==> config.mk <==
export PLATFORM = ihp-sg13g2
export DESIGN_NAME = imem_loader_flat
export DESIGN_NICKNAME = d
export VERILOG_FILES = /design/src/rtl/imem_loader_if.sv /design/src/rtl/imem_loader.sv /design/src/flat_wrapper.sv
export SDC_FILE = /design/constraint.sdc
export NUM_CORES = 1
export LEC_CHECK = 0
export BUFFER_PORTS_ARGS = -buffer_cell sg13g2_buf_2
export CORE_MARGIN = 35
export CORE_UTILIZATION = 59
export CTS_BUF_LIST = sg13g2_buf_16
export DETAILED_ROUTE_END_ITERATION = 8
export HOLD_SLACK_MARGIN = 0.12
export PLACE_DENSITY_LB_ADDON = 0.08
export SLEW_MARGIN = 20
export SYNTH_ARGS = -nofsm -noshare
export SYNTH_HDL_FRONTEND = slang
export SYNTH_SLANG_ARGS = --single-unit
==> constraint.sdc <==
create_clock -name clk -period 1.38 [get_ports clk]
set_input_delay 0.207 -clock clk [delete_from_list [all_inputs] [get_ports clk]]
set_output_delay 0.207 -clock clk [all_outputs]
set_load 0.01 [all_outputs]
==> src/rtl/imem_loader_if.sv <==
// rtl/imem_loader_if.sv - byte-stream input and instruction-memory write port of the loader
interface imem_loader_if #(
    parameter int ADDR_W = 32
) ();
    logic              in_valid;
    logic [7:0]        in_data;
    logic              in_ready;
    logic              imem_we;
    logic [ADDR_W-1:0] imem_addr;
    logic [31:0]       imem_wdata;

    modport slave (
        input  in_valid,
        input  in_data,
        output in_ready,
        output imem_we,
        output imem_addr,
        output imem_wdata
    );

    modport master (
        output in_valid,
        output in_data,
        input  in_ready,
        input  imem_we,
        input  imem_addr,
        input  imem_wdata
    );
endinterface

==> src/rtl/imem_loader.sv <==
// rtl/imem_loader.sv - framed byte-stream instruction memory loader with XOR checksum
module imem_loader #(
    parameter int DEPTH_WORDS = 64,
    parameter int ADDR_W      = 32
) (
    input  logic          clk,
    input  logic          reset,
    input  logic          start,
    imem_loader_if.slave  bus,
    output logic          core_reset,
    output logic          busy,
    output logic          done,
    output logic          error
);
    localparam int          IDX_W   = $clog2(DEPTH_WORDS + 1);
    localparam logic [31:0] DEPTH_L = 32'(DEPTH_WORDS);

    typedef enum logic [2:0] {
        IDLE  = 3'd0,
        HDR   = 3'd1,
        DATA  = 3'd2,
        CHK   = 3'd3,
        DONE  = 3'd4,
        ERROR = 3'd5
    } state_t;

    state_t            state_q, state_d;
    logic [1:0]        byte_cnt_q, byte_cnt_d;
    logic [IDX_W-1:0]  word_idx_q, word_idx_d;
    logic [31:0]       count_q, count_d;
    logic [31:0]       shift_q, shift_d;
    logic [31:0]       csum_q, csum_d;
    logic              we_q, we_d;
    logic [ADDR_W-1:0] addr_q, addr_d;
    logic [31:0]       wdata_q, wdata_d;
    logic              done_q, done_d;
    logic              error_q, error_d;
    logic              core_reset_q, core_reset_d;

    logic              ready;
    logic              fire;
    logic              last_byte;
    logic [31:0]       word;
    logic [IDX_W-1:0]  idx_inc;
    logic [ADDR_W-1:0] addr_calc;

    assign ready     = (state_q == HDR) || (state_q == DATA) || (state_q == CHK);
    assign fire      = bus.in_valid && ready;
    assign last_byte = (byte_cnt_q == 2'd3);
    // Bytes arrive LSB first: shift right so byte 0 ends up in [7:0] after four bytes.
    assign word      = {bus.in_data, shift_q[31:8]};
    assign idx_inc   = word_idx_q + IDX_W'(1);

    always_comb begin
        addr_calc = '0;
        addr_calc[IDX_W+1:0] = {word_idx_q, 2'b00};
    end

    always_ff @(posedge clk) begin
        if (reset) begin
            state_q      <= IDLE;
            byte_cnt_q   <= '0;
            word_idx_q   <= '0;
            count_q      <= '0;
            shift_q      <= '0;
            csum_q       <= '0;
            we_q         <= 1'b0;
            addr_q       <= '0;
            wdata_q      <= '0;
            done_q       <= 1'b0;
            error_q      <= 1'b0;
            core_reset_q <= 1'b1;
        end else begin
            state_q      <= state_d;
            byte_cnt_q   <= byte_cnt_d;
            word_idx_q   <= word_idx_d;
            count_q      <= count_d;
            shift_q      <= shift_d;
            csum_q       <= csum_d;
            we_q         <= we_d;
            addr_q       <= addr_d;
            wdata_q      <= wdata_d;
            done_q       <= done_d;
            error_q      <= error_d;
            core_reset_q <= core_reset_d;
        end
    end

    always_comb begin
        state_d      = state_q;
        byte_cnt_d   = byte_cnt_q;
        word_idx_d   = word_idx_q;
        count_d      = count_q;
        shift_d      = shift_q;
        csum_d       = csum_q;
        we_d         = 1'b0;
        addr_d       = addr_q;
        wdata_d      = wdata_q;
        done_d       = done_q;
        error_d      = error_q;
        core_reset_d = core_reset_q;

        case (state_q)
            IDLE, DONE, ERROR: begin
                if (start) begin
                    state_d      = HDR;
                    done_d       = 1'b0;
                    error_d      = 1'b0;
                    byte_cnt_d   = '0;
                    word_idx_d   = '0;
                    csum_d       = '0;
                    core_reset_d = 1'b1;
                end
            end
            HDR: begin
                if (fire) begin
                    shift_d    = word;
                    byte_cnt_d = byte_cnt_q + 2'd1;
                    if (last_byte) begin
                        count_d = word;
                        if ((word == 32'd0) || (word > DEPTH_L)) begin
                            state_d = ERROR;
                            error_d = 1'b1;
                        end else begin
                            state_d = DATA;
                        end
                    end
                end
            end
            DATA: begin
                if (fire) begin
                    shift_d    = word;
                    byte_cnt_d = byte_cnt_q + 2'd1;
                    if (last_byte) begin
                        we_d       = 1'b1;
                        addr_d     = addr_calc;
                        wdata_d    = word;
                        csum_d     = csum_q ^ word;
                        word_idx_d = idx_inc;
                        if ({{(32-IDX_W){1'b0}}, idx_inc} == count_q) begin
                            state_d = CHK;
                        end
                    end
                end
            end
            CHK: begin
                if (fire) begin
                    shift_d    = word;
                    byte_cnt_d = byte_cnt_q + 2'd1;
                    if (last_byte) begin
                        if (word == csum_q) begin
                            state_d      = DONE;
                            done_d       = 1'b1;
                            core_reset_d = 1'b0;
                        end else begin
                            state_d = ERROR;
                            error_d = 1'b1;
                        end
                    end
                end
            end
            default: state_d = IDLE;
        endcase
    end

    assign bus.in_ready   = ready;
    assign bus.imem_we    = we_q;
    assign bus.imem_addr  = addr_q;
    assign bus.imem_wdata = wdata_q;
    assign busy           = ready;
    assign done           = done_q;
    assign error          = error_q;
    assign core_reset     = core_reset_q;
endmodule

==> src/flat_wrapper.sv <==
// flat-port wrapper written by rule: the top's interface ports become plain ports
module imem_loader_flat 
#(
    parameter int DEPTH_WORDS = 64,
    parameter int ADDR_W      = 32
)
  (clk, reset, start, core_reset, busy, done, error, bus_in_valid, bus_in_data, bus_in_ready, bus_imem_we, bus_imem_addr, bus_imem_wdata);
  imem_loader_if #(.ADDR_W(ADDR_W)) bus_i ();
  input  logic clk;
  input  logic reset;
  input  logic start;
  output logic core_reset;
  output logic busy;
  output logic done;
  output logic error;
  input wire logic [$bits(bus_i.in_valid)-1:0] bus_in_valid;
  input wire logic [$bits(bus_i.in_data)-1:0] bus_in_data;
  output wire logic [$bits(bus_i.in_ready)-1:0] bus_in_ready;
  output wire logic [$bits(bus_i.imem_we)-1:0] bus_imem_we;
  output wire logic [$bits(bus_i.imem_addr)-1:0] bus_imem_addr;
  output wire logic [$bits(bus_i.imem_wdata)-1:0] bus_imem_wdata;
  assign bus_i.in_valid = bus_in_valid;
  assign bus_i.in_data = bus_in_data;
  assign bus_in_ready = bus_i.in_ready;
  assign bus_imem_we = bus_i.imem_we;
  assign bus_imem_addr = bus_i.imem_addr;
  assign bus_imem_wdata = bus_i.imem_wdata;
  imem_loader #(.DEPTH_WORDS(DEPTH_WORDS), .ADDR_W(ADDR_W)) u_core (.clk(clk), .reset(reset), .start(start), .bus(bus_i), .core_reset(core_reset), .busy(busy), .done(done), .error(error));
endmodule
==> After elaboration in Yosys (flattened, before gate mapping) <==
Index checks and enable logic that the tools add are counted.
{ "word_totals": {"regBits": 151, "elab_cells": 99} }
{ "classes": {"addsub": 2, "n_lt_le_gt_ge": 1, "eq_ne": 20, "mux": 40, "n_bitwise": 3, "reduce_logical": 21} }
{ "op_table": {"columns": ["operator", "n"], "rows": [
  ["2-to-1 mux 32 bit", 3],
  ["one-hot mux 32 bit (2 select lines)", 1],
  ["== test 32 bit", 1],
  ["== test 7 x 32 -> 1 bit", 1],
  ["> comparator 32 x 7 -> 1 bit, second input constant", 1],
  ["logical NOT 32 bit", 1],
  ["XOR 32 bit", 1],
  ["2-to-1 mux 3 bit", 9],
  ["2-to-1 mux 7 bit", 3],
  ["2-to-1 mux 1 bit", 16],
  ["AND reduction 8 bit", 2],
  ["!= test 2 x 1 -> 1 bit, second input constant", 7],
  ["one-hot mux 7 bit (2 select lines)", 1],
  ["one-hot mux 3 bit (4 select lines)", 1],
  ["!= test 2 bit, second input constant", 5],
  ["AND reduction 3 bit", 3],
  ["OR reduction 3 bit", 3],
  ["adder 7 x 1 -> 7 bit, second input constant", 1],
  ["== test 3 x 2 -> 1 bit, second input constant", 2],
  ["== test 3 bit, second input constant", 2],
  ["nonzero test 2 bit", 3],
  ["AND reduction 5 bit", 1],
  ["2-to-1 mux 2 bit", 2],
  ["one-hot mux 1 bit (2 select lines)", 2],
  ["other kinds (12)", 15]
]} }

==> Depth between registers and ports, before layout <==
{ "depth": {"ltp_word": 6, "mapped_depth": 9, "depth_no_buf": 6} }

==> Least setup slack after synthesis <==
OpenSTA, ideal clock, no wires.
{ "synth_path": {"kind": "in2reg", "startpoint": "input bus_in_data[7]", "endpoint": "register u_core.done_q (netlist: u_core.done)", "arrival_ps": 1110, "setup_slack_ps": 132, "stages": 7, "cell_sequence": "buf_8 -> xor2_1 -> nor4_2 -> and4_1 -> nand4_1 -> or3_1 -> a221oi_1"} }
{ "synth_between": {"elab_chain_cells": 3} }
{ "synth_rtl": {"columns": ["element", "line_no", "text"], "rows": [
  ["from (decl)", "flat_wrapper.sv:17", "input wire logic [$bits(bus_i.in_data)-1:0] bus_in_data;"],
  ["== test 32 bit", "imem_loader.sv:151", "if (word == csum_q) begin"],
  ["!= test 2 bit (no line)", null, null],
  ["AND reduction 5 bit (no line)", null, null],
  ["to (signal assigned)", "imem_loader.sv:83", "done_q <= done_d;"],
  ["to (decl)", "imem_loader.sv:36", "logic done_q, done_d;"]
]} }
Every way passes these cells.
A chain may end at the register's enable or synchronous reset.

==> Final worst setup path <==
{ "layout_path": {"startpoint": "register u_core.shift_q[10]", "endpoint": "register u_core.done_q (netlist: u_core.done)"} }
{ "layout_between": {"elab_chain_cells": 3} }
{ "layout_rtl": {"columns": ["element", "line_no", "text"], "rows": [
  ["from (decl)", "imem_loader.sv:31", "logic [31:0] shift_q, shift_d;"],
  ["from (signal assigned)", "imem_loader.sv:78", "shift_q <= shift_d;"],
  ["== test 32 bit", "imem_loader.sv:151", null],
  ["!= test 2 bit (no line)", null, null],
  ["AND reduction 5 bit (no line)", null, null]
]} }
Every way passes these cells.

==> out/metrics.cfg <==
[critical_path]
cp-end-kind=register
crit_top_cell=buf_2
timing.critical_path.slowest_stage_cell=and4_1
cp.required_ns=1.52
worst_setup_path_start_kind=register
critical_path_class=reg2reg
worst-endpoint-arrival_ns=1.51
crit_path_max_fanout=3
worst_path_dominant_cell_family=simple AND/OR/NAND/NOR gates
crit_chain=buf_2, nor2b_2, nor4_2, and4_1, nand4_1, buf_2, or3_1, a221oi_1
cp_slowest_stage_delay_ns=0.21
critPathBufInv=2

[clocking]
cts_made_buffers=49
clock_tree.htree_level_count=5
clock_tree.root_cell=buf_16
clk-insertion-delay-late_ns=0.29
cts_sinks=143
clk_pin_slew_ns=0.02
cts_tree=built
clock_tree.buffer_depth=3

[place]
place_ws_ns=-0.1143
dp_hpwl_mm=25.04
numPortBuffers=56
placed_cells=1135
place.gp.congestion=0.5237
placement.cell_area_um2=15490

[sta]
achievable-frequency_mhz=729.7
slew_headroom_pct=88.33
fin_ws_ns=0.009525
final_max_slew_viol_count=0
clock_skew_ns=0.004538
tightest_slew_ns=0.2926
setup_viol_count_final=0
finalHoldViolations=0
period_minus_slack_ns=1.370
max_fanout_violation_count=1
unrepaired_setup_endpoints_after_global_routing=true
min_period_over_period_pct=99.31

[pwr]
cell_internal_pwr_mw=10.95
power.sequential.fraction_pct=43.4
fin_total_pwr_mw=13.05
ir_worst_vdd_mv=26.76
p_clk_share_pct=53.5
p_switching_mw=2.102
netSwitchingFraction_pct=16.11
leakagePower_nw=406.5
power-per-cell-area_nw_per_um2=717.2
share_comb_of_total_power_pct=3.2

[floorplanning]
n_tap_cell=0
pin_count=82
row_count=39
core_um2=22290
die_height_um=221.7
die_w_um=221.7
start_util_pct=60.89
die_area_um2=49140

[hold_path]
hold_path_class=in2reg

[detailed_routing]
drt_iter0_drc=494
detail_route.wl_per_cell_um=27.43
metal2Wirelength_mm=17.85
firstDrtPassIters=5
detail_route.vias_per_cell=5.906
route.detailed.drc=0
wirelength_mm=33.30
vias=7170
routed-wl-metal4_mm=1.938
antenna_left=0
dr_wl_metal3_mm=13.48
highest_metal_layer_with_signal_wires=Metal5

[synthesis]
ys_seq_elements=143
seq_area_frac_synth_pct=51.62
avgSynthCellArea_um2=15.80
ys_top_cells_by_area=dfrbpq_1, nand2_1, a21oi_1, nor2b_1, o21ai_1
ys_types=34
synth-main-ff-cell=dfrbpq_1
syn_inst=859
yosys.area.top_type_share_pct=51.62
number_of_warnings_reported_in_the_yosys_synthesis_log=1
synthDominantAreaCellType=dfrbpq_1
mappedNetlistArea_um2=13570

[global_routing]
vias_in_the_first_global_route=6902
largest_net_degree_at_the_start_of_global_routing=17
globalRouteOverflowTotal=0
grt_pass1_wl_mm=49.08
initial_antenna_violation_count=0
track_usage_pct=8.762

[final_layout]
finish.instance_area_um2=18200
ff_latch_area_um2=7025
post_layout_nonfiller_instances=1214
fillers=831
mostFrequentLayoutCell=nand2_1
area_growth_pct=34.09
multi_input_logic_area_um2=5374
mostFrequentLayoutCells=nand2_1, tiehi, dfrbpq_1
num_antenna_cells=0
final_layout_size_suffix_gt1_share_pct=16.72
fin_nets=1213

[status]
failed_checks=fanout limit
status=finished with violations

[run]
timing.max_cap.violations=0

## per-layer routing
layer	track usage [%]	vias to the layer above
Metal5	0	-
Metal4	0.3283	2
Metal3	12.83	343
Metal2	23.00	3316
Metal1	-	3509
## stage by stage
| step | setup TNS (ns) | util (%) | hold slack (ns) |
|---|---|---|---|
| 2_1_floorplan | 0 | - | 0.2758 |
| 3_3_place_gp | -0.2700 | 69.48 | 0.2841 |
| 3_5_place_dp | -0.5393 | 69.48 | 0.2884 |
| 4_1_cts | -0.04198 | 80.13 | 0.1200 |
| 5_1_grt | -0.2848 | 81.64 | 0.1346 |
| 6_report | 0 | 81.64 | 0.1343 |
## final cells by class
type / count / area share [%]
inverter: 13 / 0.3888
clock buffer: 49 / 12.21
clock inverter: 15 / 0.4487
multi-input combinational: 584 / 29.53
timing repair buffer: 242 / 12.11
sequential: 143 / 38.60
tie: 168 / 6.700
## Yosys cell counts (8+ instances only)
library cell and count:
buf_1 52, a21oi_1 108, nor2_1 53, nor4_1 21, dfrbpq_1 143, buf_2 38, a22oi_1 33, buf_8 15
inv_1 13, buf_4 12, nand4_1 8, o21ai_1 49, nor2b_1 50, nand2_1 198
## final timing paths
check,from,endpoint,slack (ns),cells past startpoint
setup / recovery,u_core.shift_q[10],u_core.done,0.01,8
hold / removal,reset,u_core.state_q[2],0.13,2
setup reg to reg,u_core.shift_q[10],u_core.done,0.01,8
hold reg to reg,u_core.bus.imem_wdata[7],u_core.bus.imem_wdata[7],0.29,2
## state kept, by name (all words and copies together), names as in the netlist
| signal | flops |
|---|---|
| u_core.word_idx_q | 7 |
| u_core.bus.imem_addr | 7 |
| u_core.shift_q | 24 |
| u_core.byte_cnt_q | 2 |
| u_core.bus.imem_we | 1 |
| u_core.count_q | 32 |
| u_core.done | 1 |
| u_core.csum_q | 32 |
| u_core.error | 1 |
| u_core.bus.imem_wdata | 32 |
| u_core.state_q | 3 |
| u_core.core_reset | 1 |
## power by group through the flow
stage	clock, mW	combinational, mW	sequential, mW
floorplan	0	0.279	5.69
global placement	0	0.349	5.69
detailed placement	0	0.359	5.69
CTS	6.99	0.371	5.66
global route	7.15	0.449	5.66
finish	6.98	0.412	5.66
## kinds of logic after synthesis
logic type                count (synthesis)  share of synthesized area [%]
AOI/OAI and AO/OA                       195                          13.66
and+or+nand+nor                         373                          23.12
DFF                                     143                          51.62
xor gates and xnor gates                 14                          1.497
muxes                                     2                         0.2674
other                                     2                         0.1070
buffers and inverters                   130                          9.734
## what timing repair did
action	CTS	global route
hold buffers	1	0
setup buffers	2	12
gates resized for setup	3	52
endpoints found under the hold margin	1	0
setup endpoints to repair	19	75
pin swaps	4	28
## worst reg2reg max path: cells and delay by family (launching register included)
kind,cells,stage delay (ns)
simple gates,5,0.70
compound gates,1,0.13
flops,1,0.19
buf+inv,2,0.20
Note: power is estimated with default switching activity, not from simulation.
